--- src/rtl/multicycle_sequencer.sv ---
// multicycle_sequencer
//   Top-level phase controller for the multicycle core. It steps the pipeline
//   through FETCH -> DECODE -> EXEC -> [MEM] -> WRITE and handshakes with the
//   variable-latency resources (instruction memory, FPU, data memory, UART).
//   It also raises a one-cycle commit strobe per retired instruction and parks
//   in WRITE when a halt is requested.
//
// Parameters
//   FPU_TIMEOUT : EXEC cycles to wait on fpu_done before aborting (1..255)
//   CNT_W       : width of the optional performance counters
//
// Ports
//   clk, rst          : clock, asynchronous active-low reset
//   halt_req          : stop after the current instruction commits
//   imem_ready        : instruction word valid
//   dec_*             : decoded instruction class, stable from EXEC onwards
//   fpu_done          : FPU result valid
//   mem_ready         : data memory access complete
//   rx_valid/tx_ready : UART handshakes
//   state             : current phase (FETCH=0 DECODE=1 EXEC=2 MEM=3 WRITE=4)
//   fetch_req         : instruction fetch request (level)
//   fpu_start         : one-cycle FPU launch pulse
//   mem_req           : data memory request (level)
//   rx_ack            : one-cycle rx consume pulse
//   tx_valid          : tx data valid (level)
//   commit            : one-cycle pc/regfile write enable
//   halted, fpu_err   : sticky status flags
//
// Build option
//   SEQ_PERF_CNT_EN : adds cycle_cnt, instret_cnt and stall_cnt outputs.

module multicycle_sequencer #(
    parameter int unsigned FPU_TIMEOUT = 64,
    parameter int unsigned CNT_W       = 32
) (
    input  logic       clk,
    input  logic       rst,
    input  logic       halt_req,
    input  logic       imem_ready,
    input  logic       dec_use_fpu,
    input  logic       dec_mem_read,
    input  logic       dec_mem_write,
    input  logic       dec_data_in,
    input  logic       dec_data_out,
    input  logic       fpu_done,
    input  logic       mem_ready,
    input  logic       rx_valid,
    input  logic       tx_ready,
    output logic [2:0] state,
    output logic       fetch_req,
    output logic       fpu_start,
    output logic       mem_req,
    output logic       rx_ack,
    output logic       tx_valid,
    output logic       commit,
    output logic       halted,
    output logic       fpu_err
`ifdef SEQ_PERF_CNT_EN
    ,
    output logic [CNT_W-1:0] cycle_cnt,
    output logic [CNT_W-1:0] instret_cnt,
    output logic [CNT_W-1:0] stall_cnt
`endif
);

    typedef enum logic [2:0] {
        FETCH  = 3'd0,
        DECODE = 3'd1,
        EXEC   = 3'd2,
        MEM    = 3'd3,
        WRITE  = 3'd4
    } state_e;

    localparam logic [7:0] TMO_LIMIT = 8'(FPU_TIMEOUT);

    if (FPU_TIMEOUT < 1 || FPU_TIMEOUT > 255 || CNT_W < 1) begin : g_param_check
        $error("multicycle_sequencer: FPU_TIMEOUT must be 1..255 and CNT_W >= 1");
    end

    state_e     state_q, state_d;
    logic [7:0] tmo_cnt_q, tmo_cnt_d;
    logic       stay_q;               // 1 when the current phase is past its first cycle
    logic       halted_q, halted_d;
    logic       fpu_err_q, fpu_err_d;
    logic       abort_q, abort_d;     // current WRITE follows an FPU timeout
    logic       exec_done;

    // Handshake outputs depend on same-cycle inputs (rx_ack, exit on tx_ready)
    // and on dec_* which only become valid in EXEC, so they are decoded here
    // from the registered phase rather than pre-registered a cycle early.
    always_comb begin
        state_d   = state_q;
        tmo_cnt_d = '0;
        halted_d  = halted_q;
        fpu_err_d = fpu_err_q;
        abort_d   = abort_q;
        exec_done = 1'b0;
        fetch_req = 1'b0;
        fpu_start = 1'b0;
        mem_req   = 1'b0;
        rx_ack    = 1'b0;
        tx_valid  = 1'b0;
        commit    = 1'b0;

        case (state_q)
            FETCH: begin
                // Reset value of the phase is FETCH; keep the request low
                // while reset is held.
                fetch_req = rst;
                if (imem_ready) begin
                    state_d = DECODE;
                end
            end

            DECODE: begin
                state_d = EXEC;
            end

            EXEC: begin
                if (dec_use_fpu) begin
                    fpu_start = !stay_q;
                    // fpu_done coincident with the launch pulse is stale.
                    if (stay_q && fpu_done) begin
                        exec_done = 1'b1;
                    end else if (tmo_cnt_q + 8'd1 == TMO_LIMIT) begin
                        fpu_err_d = 1'b1;
                        abort_d   = 1'b1;
                        state_d   = WRITE;
                    end else begin
                        tmo_cnt_d = tmo_cnt_q + 8'd1;
                    end
                end else if (dec_data_in) begin
                    rx_ack    = rx_valid;
                    exec_done = rx_valid;
                end else if (dec_data_out) begin
                    tx_valid  = 1'b1;
                    exec_done = tx_ready;
                end else begin
                    exec_done = 1'b1;
                end

                if (exec_done) begin
                    state_d = (dec_mem_read || dec_mem_write) ? MEM : WRITE;
                end
            end

            MEM: begin
                mem_req = 1'b1;
                if (mem_ready) begin
                    state_d = WRITE;
                end
            end

            WRITE: begin
                if (!halted_q) begin
                    commit  = !abort_q;
                    abort_d = 1'b0;
                    if (halt_req) begin
                        halted_d = 1'b1;
                    end else begin
                        state_d = FETCH;
                    end
                end
            end

            default: begin
                state_d = FETCH;
            end
        endcase
    end

    always_ff @(posedge clk or negedge rst) begin
        if (!rst) begin
            state_q   <= FETCH;
            tmo_cnt_q <= '0;
            stay_q    <= 1'b0;
            halted_q  <= 1'b0;
            fpu_err_q <= 1'b0;
            abort_q   <= 1'b0;
        end else begin
            state_q   <= state_d;
            tmo_cnt_q <= tmo_cnt_d;
            stay_q    <= (state_d == state_q);
            halted_q  <= halted_d;
            fpu_err_q <= fpu_err_d;
            abort_q   <= abort_d;
        end
    end

    assign state   = state_q;
    assign halted  = halted_q;
    assign fpu_err = fpu_err_q;

`ifdef SEQ_PERF_CNT_EN
    logic [CNT_W-1:0] cycle_cnt_q, instret_cnt_q, stall_cnt_q;
    logic             stall;

    assign stall = stay_q && (state_q == FETCH || state_q == EXEC || state_q == MEM);

    always_ff @(posedge clk or negedge rst) begin
        if (!rst) begin
            cycle_cnt_q   <= '0;
            instret_cnt_q <= '0;
            stall_cnt_q   <= '0;
        end else begin
            if (!halted_q) begin
                cycle_cnt_q <= cycle_cnt_q + CNT_W'(1);
            end
            if (commit) begin
                instret_cnt_q <= instret_cnt_q + CNT_W'(1);
            end
            if (stall) begin
                stall_cnt_q <= stall_cnt_q + CNT_W'(1);
            end
        end
    end

    assign cycle_cnt   = cycle_cnt_q;
    assign instret_cnt = instret_cnt_q;
    assign stall_cnt   = stall_cnt_q;
`endif

endmodule

--- config.mk ---
export PLATFORM = asap7
export DESIGN_NAME = multicycle_sequencer
export DESIGN_NICKNAME = d
export VERILOG_FILES = /design/src/rtl/multicycle_sequencer.sv
export SDC_FILE = /design/constraint.sdc
export NUM_CORES = 1
export LEC_CHECK = 0
export BUFFER_PORTS_ARGS = -buffer_cell BUFx3_ASAP7_75t_R
export CORE_MARGIN = 1.2
export CORE_UTILIZATION = 51
export CORNER = TC
export CTS_CLUSTER_SIZE = 25
export DETAILED_ROUTE_END_ITERATION = 8
export PLACE_DENSITY = 0.81
export SYNTH_ARGS = -nofsm -noshare
export SYNTH_HDL_FRONTEND = slang
export SYNTH_SLANG_ARGS = --single-unit
--- constraint.sdc ---
# times in ps, capacitances in fF
create_clock -name clk -period 370 [get_ports clk]
set_clock_uncertainty 5 [all_clocks]
set_input_delay 74 -clock clk [delete_from_list [all_inputs] [get_ports clk]]
set_output_delay 74 -clock clk [all_outputs]
set_load 1 [all_outputs]
Word-level counts from Yosys, hierarchy flattened
Cells that the tools add are included.
{ "totals": {"reg_bits": 15} }
{ "classes": {"addsub": 1, "n_eq_ne": 10, "muxes": 39, "bitwise_logic": 1, "reduce_logical": 8} }
{ "op_table": {"columns": ["cell", "n"], "rows": [
  ["2-to-1 mux 8 bit", 4],
  ["2-to-1 mux 3 bit", 9],
  ["2-to-1 mux 1 bit", 24],
  ["one-hot mux 3 bit (5 select lines)", 1],
  ["adder 8 x 1 -> 8 bit, second input constant", 1],
  ["== test 8 x 7 -> 1 bit, second input constant", 1],
  ["inequality test 2 bit, second input constant", 4],
  ["== test 3 x 2 -> 1 bit, second input constant", 2],
  ["AND reduction 5 bit", 1],
  ["AND reduction 4 bit", 1],
  ["== test 3 x 1 -> 1 bit, second input constant", 1],
  ["== test 3 bit", 1],
  ["== test 3 bit, second input constant", 1],
  ["zero test 3 bit", 1],
  ["zero test 1 bit", 2],
  ["one-hot mux 1 bit (2 select lines)", 1],
  ["nonzero test 2 bit", 1],
  ["logical AND 1 bit", 1],
  ["logical OR 1 bit", 1],
  ["inverter 1 bit", 1]
]} }

Logic depth before layout (Yosys ltp)
Gate-level depths: netlist (run 1).
{ "logic_depth": {"depth_word": 8, "mapped_depth": 6, "ltp_nobuf": 5} }

Worst setup path before layout (run 1)
Ideal clock, no wire load.
{ "synth_path": {"path_kind": "register to register", "startpoint": "reg tmo_cnt_q[0]", "endpoint": "reg state_q[2], in the netlist state[2]", "setup_ps": 20.5, "arrival_time_ps": 252.1, "required_ps": 344.5, "path_slack_ps": 92.5, "path_stages_with_launch": 6, "synth_period_minus_slack_ps": 277.5, "path_cell_list": "DFFASRHQNx1 OR5x1 OR4x1 OR2x2 AOI211x1 AO221x2"} }
{ "synth_between": {"elab_chain_cells": 7} }
{ "synth_rtl": {"columns": ["element", "line", "rtl"], "rows": [
  ["start, declared", "81", "logic [7:0] tmo_cnt_q, tmo_cnt_d;"],
  ["start signal, assigned", "182", "tmo_cnt_q <= tmo_cnt_d;"],
  ["adder 8 x 1 -> 8 bit", "125", "end else if (tmo_cnt_q + 8'd1 == TMO_LIMIT) begin"],
  ["== test 8 x 7 -> 1 bit", "125", null],
  ["2-to-1 mux 3 bit", "125", null],
  ["2-to-1 mux 3 bit", "123", "if (stay_q && fpu_done) begin"],
  ["2-to-1 mux 3 bit", "120", "if (dec_use_fpu) begin"],
  ["2-to-1 mux 3 bit", "142", "if (exec_done) begin"],
  ["one-hot mux 3 bit (5 select lines)", "105", "case (state_q)"],
  ["net state_d[2]", "80", "state_e state_q, state_d;"],
  ["end signal, assigned", "181", "state_q <= state_d;"],
  ["end, declared", "80", null]
]} }
The timed path passes the listed nets, and every way through them passes these cells.
A chain may end at the register's enable or synchronous reset.

Worst setup path after layout (run 1)
{ "layout_path": {"startpoint": "reg state_q[1], in the netlist state[1]", "endpoint": "out rx_ack"} }
{ "layout_between": {"elab_chain_cells": 2} }
{ "layout_rtl": {"columns": ["element", "line", "rtl"], "rows": [
  ["== test 3 x 2 -> 1 bit", "105", null],
  ["2-to-1 mux 1 bit", "105", null],
  ["end, declared", "53", "output logic rx_ack,"]
]} }
Every way passes these cells.

==> flow_summary_export.csv, run 1 <==
group,metric,value,unit
hold_path,hp-class,"input pin to async pin",
route,wl_m4,29,um
floorplanning,ios,24,
finish,syn2layout_area_growth,29.23,%
timing,post-route-min-period,348.4,ps
finish,fill_cells,141,
setup_path,critical_path.max_fanout,10,
power,leakagePower,11.81,nW
floorplanning,start_util,0.5393,
power,peakVddDrop,3550,uV
floorplanning,die_area,55.53,um^2
power,switchingPower,0.06420,mW
run,max_cap_viol_count,0,
setup_path,cp_slowest_cell,"DFFASRHQNx1",
grt,grt_pass1_wl,418,um
logic_synthesis,syn_area_per_cell,0.1356,um^2
setup_path,crit_end,"rx_ack",
logic_synthesis,postSynth.asyncResetShare,1.000,
power,switching_share,0.3851,
floorplanning,core,24.14,um^2
timing,tns,0,ps
timing,holdWs,18.79,ps
clock_network,cts_tree,"built",
timing,min_period_over_period,0.9416,
finish,nets,147,
setup_path,r2r-start,"tmo_cnt_q[0]$_DFF_PN0_",
clock_network,cts_hold_buf,0,
placed_design,io_buffer_count,23,
route,wl_m2,88,um
placed_design,dp_hpwl,200,um
setup_path,arrival,269,ps
clock_network,path_clk_slew,29,ps
route,dr_wl_m3,117,um
setup_path,r2r_cells,5,
grt,grt_use_total,0.05829,
route,drc,0,
setup_path,critPathCaptureType,"output pin",
logic_synthesis,synth_top_area_frac,0.4367,
power,p_int,0.1025,mW
logic_synthesis,synth_area_leaders,"DFFASRHQNx1 (44%), AND3x1 (8.7%), INVx1 (4.4%), NAND2x1 (3.4%), NOR2x1 (3.4%)",
clock_network,cts_resized,0,
clock_network,ctsHtreeMaxLevel,1,
logic_synthesis,synth_cell_types,24,
grt,overflow,0,
placed_design,place_congestion,0.4976,
setup_path,critPathLaunch,"state[1]$_DFF_PN0_",
power,power,0.1667,mW
finish,ff_latch_area,5.686,um^2
route,vias,999,
clock_network,cts_buffer_depth,2,
floorplanning,rows,18,
clock_network,worstSkewPairLatency,44,ps
power,seqPwrFrac,0.344,
grt,grt_max_degree,17,
timing,worst_slew_pin_slew,70.50,ps
logic_synthesis,synth_flop_cell,"DFFASRHQNx1",
timing,hold_violations,0,
logic_synthesis,ys_top_cells_by_count,"DFFASRHQNx1 (15), AND3x1 (13), INVx1 (13)",
logic_synthesis,ys_warn_count,1,
route,viasPerCell,5.911,
setup_path,crit_path_cell_trace,"INVx1, AND3x1, AND4x1, BUFx3",
route,drt_iter0_markers,9,
finish,finalNonFillerCells,169,
route,routed_wl,249,um
timing,relSlewSlack,0.7797,
setup_path,path_class,"register to output pin",
logic_synthesis,synth_most_common_cell,"DFFASRHQNx1",
power,share_comb_of_total_power,0.442,
route,antenna_left,0,
placed_design,dpl.cell_count,165,
clock_network,cts.sinks,15,
floorplanning,die_h,7.452,um
finish,drive_gt1_frac,0.3233,
logic_synthesis,synth_area,13.02,um^2
setup_path,regToRegSetupSlack,77,ps
setup_path,start_kind,"register",
setup_path,critical-path-max-stage-delay,80,ps
finish,multi_input_area,6.430,um^2
power,power_density,9908,mW/mm^2
finish,antenna_cells,0,
run_status,run_status,"completed",
timing,rsz0062_at_grt,"no",
setup_path,r2r-end,"state[2]$_DFF_PN0_",
logic_synthesis,synth-seq-area-share,0.4367,
route,routedWlPerCell,1.473,um
logic_synthesis,syn-instance-count,96,
logic_synthesis,synth_seq_cells,15,
power,clkPwrFrac,0.214,
clock_network,cts_setup_buffers,0,
setup_path,cp.required,291,ps
logic_synthesis,yosysTopAreaCell,"DFFASRHQNx1",
floorplanning,die_w,7.452,um
route,drt_pass1_iterations,2,
clock_network,numCtsBuffers,3,
timing,fmax,2870,MHz
timing,setup_viol,0,
clock_network,clock-root-buffer,"BUFx2",
grt,grt_pass1_vias,983,
timing,drv_slew,0,
-- sequential cells by signal, indices dropped and copies added, names as in the netlist --
name / flops
halted: 1
state: 3
abort_q: 1
fpu_err: 1
tmo_cnt_q: 8
stay_q: 1
-- per-stage QoR --
step	worst slack [ps]	instance area (um^2)	utilization
final	21.62	16.83	0.6969
after global routing	10.85	16.83	0.6969
after CTS	24.94	16.83	0.6969
after detailed placement	77.38	16.40	0.6793
after global placement	80.66	16.40	0.6793
after floorplan	92.49	13.63	-
-- power groups by stage --
stage	clock network (mW)	logic [mW]	registers (mW)
floorplan	0	0.0600	0.0523
CTS	0.0359	0.0739	0.0570
global placement	0	0.0727	0.0579
detailed placement	0	0.0732	0.0581
finish	0.0356	0.0737	0.0574
global route	0.0377	0.0783	0.0582
-- cell usage in the layout, fill, tap and decap left out, types with 3 or more instances in the layout --
| master | n |
|---|---|
| BUFx3 | 23 |
| AO21x1 | 3 |
| INVx1 | 13 |
| AND4x1 | 4 |
| NAND2x1 | 5 |
| TIEHIx1 | 15 |
| OR3x1 | 3 |
| AND3x1 | 13 |
| BUFx2 | 3 |
| OR2x2 | 5 |
| OA21x2 | 4 |
| AND2x2 | 4 |
| DFFASRHQNx1 | 15 |
| NOR2x1 | 5 |
-- how the worst min path moves through the flow --
stage / end / slack [ps] / cells past startpoint / startpoint
floorplan: abort_q$_DFFE_PN0P_ / 48 / 0 / rst
global placement: fpu_err$_DFFE_PN0P_ / 63 / 2 / fpu_err$_DFFE_PN0P_
detailed placement: fpu_err$_DFFE_PN0P_ / 65 / 2 / fpu_err$_DFFE_PN0P_
global route: tmo_cnt_q[3]$_DFF_PN0_ / 17 / 1 / rst
finish: stay_q$_DFF_PN0_ / 19 / 1 / rst
CTS: abort_q$_DFFE_PN0P_ / 20 / 1 / rst
-- layout make-up --
cell class              count  share of cell area
well taps                  36             0.06239
flip-flops and latches     15              0.3380
tie cells                  15             0.03899
clock buffers               4             0.02513
repair buffers             23              0.1196
multi-input cells          63              0.3821
inverters                  13             0.03380
-- critical path: cells and delay by family, from the launching register on --
kind          cells  cell delay [ps]
flops             1               80
simple gates      2               94
buf+inv           2               50
-- per-layer routing --
metal | share of wire | global-route usage
M7 | 0 | 0
M6 | 0 | 0
M5 | 0.056 | 0.03415
M4 | 0.12 | 0.02679
M3 | 0.47 | 0.1109
M2 | 0.35 | 0.1152
-- cells by family (layout without fill, tap and decap cells) --
group                     after synthesis  count (layout)  share of synthesized area
AOI/OAI and AO/OA                      18              18                     0.1657
buffers and inverters                  17              40                    0.06607
and+or+nand+nor                        43              43                     0.3035
xor gates and xnor gates                2               2                    0.02464
other                                   1              15                   0.003359
DFF                                    15              15                     0.4367
(Power assumes the default switching activity.)
==> inputs of run 2 (changes only) <==
--- a/constraint.sdc
+++ b/constraint.sdc
@@ -5,2 +5,2 @@
 set_output_delay 74 -clock clk [all_outputs]
-set_load 1 [all_outputs]
+set_load 2 [all_outputs]
==> flow_summary_export.csv, run 2 (same netlist as run 1, synthesis figures left out) <==
group,metric,value,unit
timing,fmax,2891,MHz
setup_path,critical-path-max-stage-delay,79,ps
grt,m4_usage,0.02534,
timing,drv_slew,0,
grt,grt-busiest-layer,"M2",
route,drc,0,
power,seqPwrFrac,0.338,
timing,hold_violations,0,
finish,final_core_util,0.6969,
grt,grt_pass1_vias,998,
floorplanning,ios,24,
timing,setup_viol,0,
finish,nets,147,
grt,overflow,0,
clock_network,cts_tree,"built",
clock_network,numCtsBuffers,3,
route,wl_m4,26,um
finish,finalNonFillerCells,169,
setup_path,start_kind,"register",
power,switchingPower,0.06697,mW
timing,tns,0,ps
timing,layout_setup_ws,24.11,ps
grt,m3_usage,0.1054,
grt,grt_max_degree,17,
setup_path,regToRegSetupSlack,79,ps
finish,layout_commonest_cell,"BUFx3",
grt,grt_use_total,0.05680,
timing,min_period_over_period,0.9348,
hold_path,hp-class,"input pin to async pin",
setup_path,critical_path.max_fanout,10,
timing,rsz0062_at_grt,"no",
setup_path,r2r_cells,5,
timing,holdWs,18.57,ps
clock_network,clock-root-buffer,"BUFx2",
setup_path,r2r-start,"tmo_cnt_q[0]$_DFF_PN0_",
finish,layout_common_cells,"BUFx3 (23), DFFASRHQNx1 (15), TIEHIx1 (15)",
timing,relSlewSlack,0.7839,
route,drt_pass1_iterations,2,
timing,post-route-min-period,345.9,ps
route,wl_m2,89,um
run,max_cap_viol_count,0,
floorplanning,die_h,7.452,um
floorplanning,die_w,7.452,um
route,viasPerCell,5.834,
timing,worst_slew_pin_slew,69.16,ps
floorplanning,start_util,0.5393,
clock_network,cts_buffer_depth,2,
grt,use_m2,0.1129,
route,routedWlPerCell,1.414,um
placed_design,dpl.cell_count,165,
route,dr_wl_m3,108,um
power,share_comb_of_total_power,0.452,
setup_path,r2r-end,"state[2]$_DFF_PN0_",
finish,largest_reg_flops,8,
clock_network,path_clk_slew,28,ps
finish,top_register,"tmo_cnt_q",
power,switching_share,0.3949,
run_status,run_status,"completed",
route,routed_wl,239,um
clock_network,cts_setup_buffers,0,
setup_path,arrival,267,ps
power,peakVddDrop,3898,uV
setup_path,cp_slowest_cell,"DFFASRHQNx1",
floorplanning,die_area,55.53,um^2
power,clkPwrFrac,0.209,
clock_network,worstSkewPairLatency,44,ps
placed_design,dpl_worst_slack,77.59,ps
route,vias,986,
clock_network,ctsHtreeMaxLevel,1,
floorplanning,rows,18,
setup_path,path_class,"register to output pin",
power,p_int,0.1026,mW
grt,grt_pass1_wl,414,um
setup_path,cp.required,291,ps
route,antenna_left,0,
placed_design,dp_hpwl,198.3,um
floorplanning,core,24.14,um^2
finish,drive_gt1_frac,0.3233,
clock_network,cts_resized,0,
power,leakagePower,11.81,nW
finish,syn2layout_area_growth,29.23,%
setup_path,cp_top_family,"simple AND/OR/NAND/NOR gates",
setup_path,critPathCaptureType,"output pin",
power,power_density,10080,mW/mm^2
clock_network,cts.sinks,15,
clock_network,cts_hold_buf,0,
setup_path,timing.critical_path.buf_inv,2,
route,drt_iter0_markers,10,
placed_design,io_buffer_count,23,
placed_design,place_congestion,0.4979,
finish,antenna_cells,0,
setup_path,crit_path_cell_trace,"INVx1, AND3x1, AND4x1, BUFx3",
## run 2: metal layers
layer,share of wire,vias up
M4,0.11,13
M1,-,389
M7,0,-
M3,0.45,64
M5,0.059,0
M6,0,0
M2,0.37,520
## run 2: layout make-up
class / count / area [um^2]
well taps: 36 / 1.050
inverters: 13 / 0.5686
clock buffers: 4 / 0.4228
tie cells: 15 / 0.6561
multi-input cells: 63 / 6.430
repair buffers: 23 / 2.012
fillers: 138 / 7.319
flip-flops and latches: 15 / 5.686
## run 2: power by group through the flow
stage	Sequential [mW]	Clock (mW)	Combinational (mW)
2_1_floorplan	0.0523	0	0.0635
3_3_place_gp	0.0579	0	0.0763
3_5_place_dp	0.0582	0	0.0768
4_1_cts	0.0571	0.0358	0.0771
5_1_grt	0.0583	0.0377	0.0809
6_report	0.0574	0.0355	0.0767
## run 2: per-stage QoR
step	area [um^2]	total power [mW]
2_1_floorplan	13.63	0.1158
3_5_place_dp	16.40	0.1350
3_3_place_gp	16.40	0.1342
6_report	16.83	0.1696
5_1_grt	16.83	0.1768
4_1_cts	16.83	0.1700
## run 2: worst max path at each step
stage	startpoint	endpoint	slack (ps)	cells after the start
after floorplan	tmo_cnt_q[0]$_DFF_PN0_	state[2]$_DFF_PN0_	92	5
after global placement	state[1]$_DFF_PN0_	rx_ack	79	4
after detailed placement	state[1]$_DFF_PN0_	rx_ack	78	4
after CTS	state[1]$_DFF_PN0_	tx_valid	24	4
after global routing	state[1]$_DFF_PN0_	tx_valid	10	4
final	state[1]$_DFF_PN0_	rx_ack	24	4
